[src/rtl/alu_share_arbiter.sv]
// alu_share_arbiter: round-robin sharing of one ALU between two requesters, with lock and per-requester ov context
module alu_share_arbiter #(
  parameter int W = 8,
  parameter int OPW = 5,
  parameter int MAX_OP = 19
) (
  input  logic           CLK,
  input  logic           reset_n,
  input  logic           req0_valid,
  output logic           req0_ready,
  input  logic [OPW-1:0] req0_op,
  input  logic [W-1:0]   req0_a,
  input  logic [W-1:0]   req0_b,
  input  logic           req0_lock,
  input  logic           req1_valid,
  output logic           req1_ready,
  input  logic [OPW-1:0] req1_op,
  input  logic [W-1:0]   req1_a,
  input  logic [W-1:0]   req1_b,
  input  logic           req1_lock,
  output logic [OPW-1:0] alu_op,
  output logic [W-1:0]   alu_a,
  output logic [W-1:0]   alu_b,
  output logic           alu_ov_in,
  input  logic [W-1:0]   alu_result,
  input  logic           alu_ov_out,
  output logic           rsp_valid,
  input  logic           rsp_ready,
  output logic           rsp_id,
  output logic [W-1:0]   rsp_data,
  output logic           rsp_ov,
  output logic           rsp_err
);
  localparam logic [OPW-1:0] kNop = OPW'(9);
  localparam logic [OPW-1:0] kMaxOp = OPW'(MAX_OP);
  typedef enum logic [1:0] {IDLE, EXEC, RESP} state_t;
  state_t state, stateNext;
  logic [OPW-1:0] issOp, selOp;
  logic [W-1:0] issA, issB, rspData;
  logic issId, issErr, rspOv, lastGrant, lockValid, lockOwner;
  logic elig0, elig1, win1, grant;
  logic [1:0] ov;
  always_comb begin
    elig0 = req0_valid && (!lockValid || !lockOwner);
    elig1 = req1_valid && (!lockValid || lockOwner);
    win1 = elig1 && (!elig0 || !lastGrant);
    grant = (state == IDLE) && (elig0 || elig1);
    req0_ready = grant && !win1;
    req1_ready = grant && win1;
    selOp = win1 ? req1_op : req0_op;
    alu_op = (state == EXEC && !issErr) ? issOp : kNop;
    alu_a = (state == EXEC) ? issA : '0;
    alu_b = (state == EXEC) ? issB : '0;
    alu_ov_in = (state == EXEC) && ov[issId];
    stateNext = (state == IDLE) ? (grant ? EXEC : IDLE) :
                (state == EXEC) ? RESP : (rsp_ready ? IDLE : RESP);
  end
  assign rsp_valid = (state == RESP);
  assign rsp_id = rsp_valid && issId;
  assign rsp_data = rsp_valid ? rspData : '0;
  assign rsp_ov = rsp_valid && rspOv;
  assign rsp_err = rsp_valid && issErr;
  always_ff @(posedge CLK or negedge reset_n) begin
    if (!reset_n) begin
      state <= IDLE;
      issOp <= kNop;
      issA <= '0;
      issB <= '0;
      issId <= 1'b0;
      issErr <= 1'b0;
      rspData <= '0;
      rspOv <= 1'b0;
      ov <= 2'b00;
      lastGrant <= 1'b1;
      lockValid <= 1'b0;
      lockOwner <= 1'b0;
    end else begin
      state <= stateNext;
      if (grant) begin
        issOp <= selOp;
        issA <= win1 ? req1_a : req0_a;
        issB <= win1 ? req1_b : req0_b;
        issId <= win1;
        issErr <= selOp > kMaxOp;
        lastGrant <= win1;
        lockValid <= win1 ? req1_lock : req0_lock;
        lockOwner <= win1;
      end
      // an illegal op leaves its requester's ov context untouched
      if (state == EXEC) begin
        rspData <= issErr ? '0 : alu_result;
        rspOv <= issErr ? ov[issId] : alu_ov_out;
        if (!issErr) ov[issId] <= alu_ov_out;
      end
    end
  end
endmodule
[config.mk]
export PLATFORM = asap7
export DESIGN_NAME = alu_share_arbiter
export DESIGN_NICKNAME = d
export VERILOG_FILES = /design/src/rtl/alu_share_arbiter.sv
export SDC_FILE = /design/constraint.sdc
export NUM_CORES = 1
export LEC_CHECK = 0
export BUFFER_PORTS_ARGS = -buffer_cell BUFx2_ASAP7_75t_R
export CAP_MARGIN = 30
export CORE_UTILIZATION = 53
export CORNER = TC
export DETAILED_ROUTE_END_ITERATION = 10
export PLACE_DENSITY = 0.82
export SYNTH_ARGS = -nofsm -noshare
export SYNTH_HDL_FRONTEND = slang
export SYNTH_SLANG_ARGS = --single-unit
[constraint.sdc]
# times in ps, capacitances in fF
create_clock -name CLK -period 420 [get_ports CLK]
set_input_delay 105 -clock CLK [delete_from_list [all_inputs] [get_ports CLK]]
set_output_delay 105 -clock CLK [all_outputs]
set_load 2 [all_outputs]
==> results of run 1 <==
report_power, final:
group	switching (mW)	internal, mW	total, mW
Sequential	0.0292	0.174	0.204
Clock	0.0357	0.0330	0.0687
Combinational	0.146	0.137	0.284
stage by stage:
stage	area [sq um]	hold WS [ps]	setup slack, ps
after floorplan	30.90	58.21	101.1
after global placement	38.43	59.90	78.37
after detailed placement	38.43	60.18	76.12
after CTS	39.28	52.04	20.02
after global routing	39.28	50.18	7.024
final	39.28	53.43	18.60
Yosys cell counts:
master and number:
DFFASRHQNx1_ASAP7_75t_R 38, AND3x1_ASAP7_75t_R 37, INVx1_ASAP7_75t_R 37, AO222x2_ASAP7_75t_R 19
AO21x1_ASAP7_75t_R 12, BUFx2_ASAP7_75t_R 6, NAND2x1_ASAP7_75t_R 5, NOR2x1_ASAP7_75t_R 5
OR3x1_ASAP7_75t_R 5, AND2x4_ASAP7_75t_R 4, BUFx3_ASAP7_75t_R 4, OA211x2_ASAP7_75t_R 4
AND2x2_ASAP7_75t_R 3, AOI21x1_ASAP7_75t_R 3, AO221x1_ASAP7_75t_R 2, AO32x1_ASAP7_75t_R 2
BUFx4f_ASAP7_75t_R 2, INVx3_ASAP7_75t_R 2, OA21x2_ASAP7_75t_R 2, BUFx6f_ASAP7_75t_R 1
INVx2_ASAP7_75t_R 1, OA31x2_ASAP7_75t_R 1, OAI21x1_ASAP7_75t_R 1, OR2x2_ASAP7_75t_R 1
OR4x1_ASAP7_75t_R 1, TIEHIx1_ASAP7_75t_R 1
sequential cells by signal, indices dropped and copies added, names as in the netlist, 2 cells and up:
register	count
rspData	8
issOp	5
issA	8
issB	8
ov	2
state	2
final cells by class:
cell class	count	share of cell area
tap	54	0.04009
tie	38	0.04232
inverter	40	0.04640
clock buffer	7	0.01967
sequential	38	0.3667
clock inverter	1	0.001856
timing repair buffer	97	0.1815
multi-input combinational	107	0.3014
worst max-delay path, stage by stage (launching register included):
cell and delay, ps:
DFFASRHQNx1_ASAP7_75t_R 89, INVx1_ASAP7_75t_R 61, OR3x1_ASAP7_75t_R 54, NOR2x1_ASAP7_75t_R 13, BUFx2_ASAP7_75t_R 22
cells by family (layout without fill, tap and decap cells):
kind of cell | after synthesis | after routing | synth area share
DFF | 38 | 38 | 0.4920
other | 1 | 38 | 0.001494
and+or+nand+nor | 61 | 61 | 0.1907
buffers and inverters | 53 | 145 | 0.1021
AOI/OAI and AO/OA | 46 | 46 | 0.2136
metal layers:
layer  vias up  part of all wire  track usage
M2        1248              0.31       0.1976
M7           -                 0            0
M4          64              0.15      0.04440
M3         238              0.44       0.1748
M1         920                 -            -
M5           0             0.088      0.05027
M6           0                 0            0
path summary, 6_finish.rpt:
path	cells after the start	slack, ps	startpoint	to
max	4	19	state[1]	alu_op[4]
min	2	53	rsp_ready	state[1]
max reg2reg	6	110	state[1]	issErr
min reg2reg	1	57	issOp[3]	issOp[3]
max in group asynchronous	1	261	reset_n	issOp[3]
min in group asynchronous	1	74	reset_n	issA[5]
==> run summary, run 1 <==
The post-route clock skew is 5.349 ps. Data arrives at the worst endpoint at 296 ps. The clock sink count is 38. The initial detailed-routing violation count is 74.

The top cell types in the final layout, fill and taps aside, are 98 x BUFx2_ASAP7_75t_R, 38 x DFFASRHQNx1_ASAP7_75t_R, 38 x TIEHIx1_ASAP7_75t_R, 37 x INVx1_ASAP7_75t_R, 37 x AND3x1_ASAP7_75t_R. The hold violation count in the final report came out at 0. The worst setup path is of the register to primary output kind.

The post-route setup TNS is 0 ps. In this run the post-CTS setup repair buffer count came out at 0. The total count of max-transition violations in the final report is 0.

The routed length per instance is 1.730 microns. Setup violations remaining at the end of the flow were counted as 0. TritonCTS built the clock tree. The utilization after layout is 0.7283. Synthesis inferred 38 register bits. The number of placed instances with taps included is 374. The remaining number of nets flagged by the antenna check after routing came out at 0.

The mapped netlist covers 29.28 sq um. For this run, the number of Yosys warnings is 1. After technology mapping, the gate count stands at 199. Of the post-synthesis cell area, the dominant cell type holds 0.4920. The worst path required time is 315 ps. The number of buffers added by the clock tree synthesis step came out at 5.

The total I/O pin count came out at 94. The finished layout holds 382 standard cells, fillers aside. The starting utilization of the core area came out at 0.5429.

The proportion of layout cells with a drive suffix above 1 is 0.4329. The wire length of the first global-routing pass is 1065 microns. Of all cell types, the one taking the most synthesized area is DFFASRHQNx1_ASAP7_75t_R. The library cell used most frequently in the layout, excluding fill and tap cells, is BUFx2_ASAP7_75t_R. In this run the worst hold path is classified as primary input to register. The die footprint is 88.96 sq um.

Of the synthesized area, sequential elements account for 0.4920. The maximum number of pins on one net before global-route repair is 39. The total power draw came out at 556.0 uW. The run finished with clean final reports.

In the routed design, unresolved DRC markers number 0. The initialized floorplan defines 27 standard-cell rows. The worst slew margin relative to its limit came out at 0.4488. The clock tree buffer depth is 2. Port buffering added 93 buffers. Detailed routing inserted a total of 2470 vias.

The worst vdd rail ir drop came out at 0.002955 V. The worst setup path is captured at a primary output. For this run, the top clock speed supported by timing is 2491 MHz. At the pin with the least slew margin, the transition time is 176.4 ps. In the final layout, the multi-input gates occupy 11.84 sq um.

The M3 wire length is 292 microns. The minimum clock period after layout is 401.4 ps. The maximum net fanout on the critical path came out at 14.

The number of nets at the end of the flow came out at 385. At the end of routability-driven placement, the weighted congestion stood at 0.5339. Each instance of the synthesized netlist takes up on average 0.1471 sq um.

Global routing finished with a remaining overflow of 0. In this run the static leakage power is 27.26 nW. The layout has 310 filler cells. The number of global-route vias before repair came to 2350. After synthesis, the cell types taking the most area are DFFASRHQNx1_ASAP7_75t_R 49%, AO222x2_ASAP7_75t_R 11%, AND3x1_ASAP7_75t_R 11%. The die span in y is 9.432 microns. Compared with the post-synthesis result, the final layout area differs by 34.16%. Clock tree synthesis selected as its root buffer the cell BUFx2_ASAP7_75t_R. The final worst-path cycle share is 0.9557. The width of the die came out at 9.432 microns. The vias per cell is 6.466.

The routed length on M2 came out at 207 microns. The power density of the placed cells came out at 14160 nW/um^2. The count of instances resized after the clock tree is built came out at 0. The worst setup path is launched from a register.

The routed design uses 102 microns of M4 wire. The core box area is 53.93 sq um. The number of optimization iterations in the first detailed-route pass is 2.

The clock-pin transition on the worst setup and hold timing paths came out at 37 ps. The half-perimeter wire length after placement came out at 508.4 microns. The clock latency on the worst-skew pair came out at 54 ps. The tool flagged a number of max-cap violations equal to 0. The area occupied by registers came out at 14.41 sq um. The detailed-route wire length is 661 microns. Setup repair after global routing left no endpoint under its margin. The total of hold buffers inserted after clock tree synthesis is 0. The total routing usage reported by global routing came out at 0.09440. The final antenna diode count is 0.

The deepest level of the CTS H-tree is 2. The number of different library cells in the post-synthesis netlist came out at 26.
(Power assumes the default switching activity.)
==> run 2: changes to the inputs <==
Settings changed: REMOVE_ABC_BUFFERS set to 1.
==> run 2 against run 1 <==
Effect of this change:
- via count fell by 1.5%
- global-route usage rose by 0.24 points
- sequential power barely moved
- critical endpoint is now alu_op[1]
- largest cell class unchanged
==> run summary, run 2 (synthesized netlist as in run 1, its figures left out) <==
The largest registers in the layout are issA x8, issB x8, rspData x8. The minimum clock period after layout came out at 380.3 ps. Traced cell by cell, the critical path runs through INVx3, AND3x1, AND2x2, BUFx2. After routing, the total negative slack on setup checks comes to 0 ps. The layout-stage area growth over the synthesis result is 34.06%. The switching part of the total power is 0.3793. Leaving out fill and tap cells, the most frequent cells in the layout are 99 x BUFx2_ASAP7_75t_R, 38 x DFFASRHQNx1_ASAP7_75t_R, 38 x TIEHIx1_ASAP7_75t_R, 37 x INVx1_ASAP7_75t_R, 37 x AND3x1_ASAP7_75t_R. The part of the total power dissipated in sequential elements came out at 0.365. The die span in y is 9.432 microns. The worst slew margin relative to its limit is 0.4444.

TritonCTS created 5 clock buffers. The critical path arrival is 275 ps. The maximum net fanout on the critical path is 19. Setup violations remaining at the end of the flow were counted as 0.

The library cell used most frequently in the layout, excluding fill and tap cells, is BUFx2_ASAP7_75t_R. The count of nets left with antenna violations once routing finished came out at 0. The vias per cell came out at 6.372.

The worst hold-check slack is 56.84 ps. The clock tree buffer depth came out at 2. The proportion of layout cells with a drive suffix above 1 is 0.4329. The total I/O pin count came out at 94. The tightest min-delay check is of the primary input to register type.

For this run, the detailed router's first-pass iteration total came to 4. The die covers 88.96 sq um. The maximum number of pins on one net before global-route repair is 39.

The via count came out at 2434. The largest stage delay on the critical path is 79 ps. The power density of the placed cells came out at 14130 nW/um^2. The worst setup path is launched from a register. The TritonCTS clock tree is done. The worst-margin pin slew came out at 177.8 ps.

The run finished with clean final reports. The post-route clock skew came out at 4.354 ps. The area occupied by registers came out at 14.41 sq um. The width of the die is 9.432 microns.

The worst path required time came out at 315 ps. The number of maximum-capacitance violations came out at 0. The analysis attributes to net switching a power of 210.4 uW.

The routability congestion estimate from global placement came out at 0.5317. The total internal power came out at 344.2 uW. Grouping stages by cell kind, the critical path spends the most delay in simple AND/OR/NAND/NOR gates. The multi-input combinational cells in the finished layout cover a total of 11.84 sq um. The hold violation count in the final report is 0. 0 antenna diodes ended up in the layout. The detailed-route wire length came out at 679 microns. Derived from the worst setup path, the maximum achievable clock frequency is 2630 MHz. The number of global-route vias before repair is 2368. The largest individual stage delay along the critical path comes from the cell DFFASRHQNx1_ASAP7_75t_R.

The worst vdd rail ir drop is 0.002850 V. The floorplan row count came out at 27. The buffer type at the clock tree root is BUFx2_ASAP7_75t_R. The clock-pin transition on the worst setup and hold timing paths is 33 ps. Of the total power, combinational logic draws 0.515. The layout filler cell count is 294. The deepest level of the CTS H-tree is 2. The number of I/O port buffers is 93. The half-perimeter wire length after placement came out at 520.3 microns.

In this run the static leakage power is 27.18 nW. In the post-route analysis, the smallest setup slack over all paths is 39.70 ps. The power share of the clock group is 0.121. The DRC violation count after routing came out at 0. The core box area came out at 53.93 sq um.

The post-CTS repair timing setup buffer count is 0. The total of hold buffers inserted after clock tree synthesis is 0. The setup path with the least slack is of type register to primary output. The final worst-path cycle share is 0.9055. In the global route stage, overall resource usage came out at 0.09680. For the worst-skew pair, the clock arrives at the later sink with an insertion delay of 53 ps. For this block, the initial DRC count from the detailed router was 73. The total count of max-transition violations in the final report is 0. The combined buffer and inverter count along the critical path came out at 2. Summed over all layers, the global routing overflow is 0. The post-placement setup slack came out at 76.24 ps. The starting utilization of the core area came out at 0.5429. The routed length per instance is 1.777 microns. The wire length of the first global-routing pass came out at 1085 microns. The clock sink count came out at 38. The category of the worst setup path capture point is a primary output. The utilization after layout is 0.7278. The design draws 554.7 uW. The number of nets at the end of the flow came out at 385. Setup repair after global routing left no endpoint under its margin. Post-CTS repair changed the size of 0 cells.
run 2: cell types whose count changed in the layout (fill, tap and decap cells not counted), sizes merged:
cell and change:
BUF +1, INV -1
run 2: worst reg2reg max path: stages (launching register included):
cell and delay, ps:
DFFASRHQNx1_ASAP7_75t_R 87, INVx2_ASAP7_75t_R 28, OA31x2_ASAP7_75t_R 38, OA211x2_ASAP7_75t_R 31, BUFx3_ASAP7_75t_R 37, AO32x1_ASAP7_75t_R 35
AO32x1_ASAP7_75t_R 25
run 2: path summary, 6_finish.rpt:
kind	startpoint	to	slack [ps]	depth (start not counted)
setup / recovery	state[0]	alu_op[1]	40	4
hold / removal	rsp_ready	state[1]	57	2
setup reg to reg	issId	issErr	124	6
hold reg to reg	issOp[2]	issOp[2]	58	1
max in group asynchronous	reset_n	issOp[0]	260	1
min in group asynchronous	reset_n	issA[2]	76	1
run 2: cell type report:
type | instances | share of cell area
sequential | 38 | 0.3670
inverter | 40 | 0.04643
clock buffer | 8 | 0.02080
timing repair buffer | 97 | 0.1816
tie | 38 | 0.04235
tap | 54 | 0.04012
multi-input combinational | 107 | 0.3016
run 2: routing by layer:
layer	GRT usage	up-vias	wire length [microns]
M3	0.1826	194	308
M1	-	920	-
M6	0	0	0
M4	0.05874	58	104
M5	0.04833	0	48
M2	0.1891	1262	218
M7	0	-	0
run 2: power by group through the flow:
stage | logic (mW) | registers (mW) | clock network [mW]
after floorplan | 0.207 | 0.212 | 0
after global placement | 0.282 | 0.205 | 0
final | 0.285 | 0.202 | 0.0670
after global routing | 0.299 | 0.205 | 0.0703
after CTS | 0.286 | 0.202 | 0.0669
after detailed placement | 0.285 | 0.206 | 0
run 2: stage by stage:
stage,std cells,instance area (sq um)
after floorplan,223,29.73
after global placement,374,38.43
after detailed placement,374,38.43
after CTS,382,39.25
after global routing,382,39.25
final,382,39.25
==> run 3: changes to the inputs <==
Settings changed: ABC_AREA set to 1, CORE_UTILIZATION 53 to 55, PLACE_DENSITY 0.82 to 0.83, SLEW_MARGIN set to 20.
==> run 3 against run 2 <==
Effect of this change:
- power increased by 15%
- combinational power increased by 26%
- global-route usage decreased by 0.86 points
- utilization increased by 0.81 points
- critical path depth unchanged
- worst hold slack got worse by 0.61 ps
- non-clock buffer count increased by 1
- clock power increased by 0.6%
- synthesized cell count increased by 18%
- largest power group unchanged
==> run summary, run 3 <==
The initial detailed-routing violation count came out at 46. The post-route clock skew came out at 4.827 ps. The critical path is of the register to primary output type. The most used flip-flop cell after synthesis is DFFASRHQNx1_ASAP7_75t_R. The starting utilization of the core area is 0.5722. Tracing the worst setup path back leads to its startpoint at state[1]. The layout filler cell count came out at 337.

The adder and majority gate portion of the synthesized area came out at 0. The routed length per instance came out at 1.626 microns. During I/O placement, the number of pins put on the boundary was 94. In this run the static leakage power is 29.37 nW. The design draws 635.3 uW. The final antenna diode count came out at 0. TritonCTS built the clock tree. Yosys instantiated no cell more often than DFFASRHQNx1_ASAP7_75t_R.

The sum of overflow across all layers after global routing is 0. The H-tree was split into 2 levels. The worst setup path is launched from a register. The number of different library cells in the post-synthesis netlist came out at 24. The die is 9.820 microns wide. The total of warnings raised by yosys is 1. The first global-routing pass estimated 1101 microns of wire. The slack of the worst reg-to-reg path is 109 ps.

For this design, the sink count on the clock tree is 38. For the worst setup path, the data arrival time is 299 ps. The buffer type at the clock tree root is BUFx2_ASAP7_75t_R. The post-route setup TNS came out at 0 ps. During placement, the flow inserted port buffers numbering 93.

The worst-margin pin slew is 176.4 ps. The number of global-route vias before repair came out at 2489. The number of flip-flops and latches in the synthesized netlist came out at 38.

The flow ran to the end, and the final reports show no timing, DRC or antenna violations. The routability congestion estimate from global placement came out at 0.5415. The number of maximum-capacitance violations is 0. The total count of max-transition violations in the final report came out at 0. The die span in y is 9.820 microns. The fraction of synthesized cell area in xor and xnor cells came out at 0.

Of all cell types, the one taking the most synthesized area is DFFASRHQNx1_ASAP7_75t_R. The category of the worst setup path capture point is a primary output. The clock latency on the worst-skew pair is 53 ps. The power density of the placed cells is 14690 nW/um^2.

In this run the critical register-to-register path is captured at issB[0]. The area fraction of the dominant cell type after synthesis came out at 0.4283. The maximum number of pins on one net before global-route repair is 39. The detailed-route wire length came out at 683 microns. The remaining number of nets flagged by the antenna check after routing came out at 0. The proportion of layout cells with a drive suffix above 1 came out at 0.3791.

The synthesized instance count is 234. The average instance area after synthesis came out at 0.1437 sq um. The number of optimization iterations in the first detailed-route pass came out at 2. The die footprint came out at 96.43 sq um.

The routed layout has 2575 vias. The core box area came out at 58.79 sq um. The final setup violation count is 0. The layout-stage area growth over the synthesis result came out at 28.61%. The area fraction in and, or, nand and nor cells after synthesis came out at 0.2887.

The library cell used most frequently in the layout, excluding fill and tap cells, is BUFx2_ASAP7_75t_R. The worst path required time came out at 315 ps. After detailed routing, the number of remaining DRC violations is 0. Setup repair after global routing left no endpoint under its margin. Subtracting the final worst setup slack from the clock period gives 404.1 ps. The total routing usage reported by global routing is 0.08818.

The netlist area before placement is 33.64 sq um. The number of nets at the end of the flow came out at 421. The startpoint identified for the worst register-to-register timing path is issId. In the synthesized netlist, the cells that appear most often are 38 x DFFASRHQNx1_ASAP7_75t_R, 36 x INVx1_ASAP7_75t_R, 34 x AND3x1_ASAP7_75t_R. The sequential cell area fraction in the yosys report came out at 0.4283. The worst vdd rail ir drop came out at 0.003235 V. The library cells used most frequently in the layout, excluding fill and tap cells, are 99 x BUFx2_ASAP7_75t_R, 38 x DFFASRHQNx1_ASAP7_75t_R, 38 x TIEHIx1_ASAP7_75t_R, 35 x INVx1_ASAP7_75t_R, 34 x AND3x1_ASAP7_75t_R.

No sink is reached through more buffers than the 2 on the longest clock path. Ranked by total cell area, the synthesized netlist is headed by DFFASRHQNx1_ASAP7_75t_R 43%, AND3x1_ASAP7_75t_R 8.8%, AOI22x1_ASAP7_75t_R 8.2%. The compound-cell area share of the yosys netlist is 0.1751.

The number of buffers added by the clock tree synthesis step is 5. The half-perimeter wire length after placement came out at 535.8 microns. Using the TritonRoute via totals, the vias-per-cell ratio works out to 6.131. Clock-pin slew was measured on the worst setup and hold paths at 36 ps. The highest achievable clock rate is 2475 MHz. Of all flip-flops after synthesis, the portion carrying an async set or reset was 1.000. The hold violation count in the final report is 0. The path depth of the worst reg2reg path is 7. Of all nets on the critical path, the largest fanout is 13.

After synthesis, the largest family of logic cells by area is simple AND/OR/NAND/NOR gates. Following the worst setup path forward leads to its endpoint at alu_ov_in. The worst slew margin relative to its limit is 0.4489.

The floorplan row count is 28. The largest registers in the layout are issA x8, issB x8, rspData x8. The final worst-path cycle share came out at 0.9621.

The tightest min-delay check is of the register to register type.
## run 3: changes by cell type in the layout (fill, tap and decap cells not counted), sizes merged, moves of 3 or more
cell   previous run  this run
NOR2              5         9
AOI22             0        19
AO222            19         0
OR3               5         0
NAND2             5        47
AO22              0         8
AND3             37        34
OA211             4         0
OAI21             1         6
AO21             12         7
## run 3: worst min-delay path by stage
stage,start,to,slack [ps],cells past startpoint
floorplan,issOp[4],issOp[4],55,1
global placement,issOp[4],issOp[4],56,1
detailed placement,issOp[4],issOp[4],58,1
CTS,rsp_ready,state[1],55,2
global route,rsp_ready,state[1],54,2
finish,issOp[4],issOp[4],56,1
## run 3: timing repair
action / in CTS / in global routing
hold buffers: 0 / 0
setup endpoints to repair: 4 / 0
gates resized for setup: 1 / 0
setup buffers: 0 / 0
## run 3: final cells by class
cell class                 count  area, sq um  share of cell area
multi-input combinational    143        15.60              0.3606
sequential                    38        14.41              0.3330
timing repair buffer          98        7.217              0.1668
inverter                      39        1.925             0.04449
tie                           38        1.662             0.03842
tap                           56        1.633             0.03775
clock buffer                   8       0.8165             0.01887
## run 3: metal layers
metal	up-vias	global-route usage	wire length (microns)
M1	976	-	-
M2	1329	0.1859	213
M3	209	0.1691	329
M4	61	0.02913	79
M5	0	0.05030	60
M6	0	0	0
M7	-	0	0
## run 3: logic make-up (layout without fill, tap and decap cells)
group           after synthesis  after routing
simple gates                 97             97
other cells                   1             38
buf+inv                      52            145
flops                        38             38
compound gates               46             46
## run 3: worst max-delay path, stage by stage, from the launching register on
cell and delay (ps):
DFFASRHQNx1_ASAP7_75t_R 96, INVx2_ASAP7_75t_R 46, NOR2x1_ASAP7_75t_R 44, AND2x2_ASAP7_75t_R 36, BUFx2_ASAP7_75t_R 22
## run 3: through the flow
stage / hold WS (ps) / setup slack (ps) / util / instance area (sq um) / instances
6_report: 56.23 / 15.91 / 0.7359 / 43.26 / 420
4_1_cts: 55.30 / 15.82 / 0.7359 / 43.26 / 420
3_5_place_dp: 58.20 / 48.36 / 0.7217 / 42.43 / 412
5_1_grt: 53.91 / 5.087 / 0.7359 / 43.26 / 420
3_3_place_gp: 56.21 / 53.65 / 0.7217 / 42.43 / 412
2_1_floorplan: 54.86 / 59.35 / - / 33.58 / 258
## run 3: where the power goes
part	total [mW]	leakage, nW	internal (mW)	switching (mW)
sequential	0.209	6.44	0.178	0.0306
clock	0.0674	0.955	0.0323	0.0351
combinational	0.359	22.0	0.142	0.217
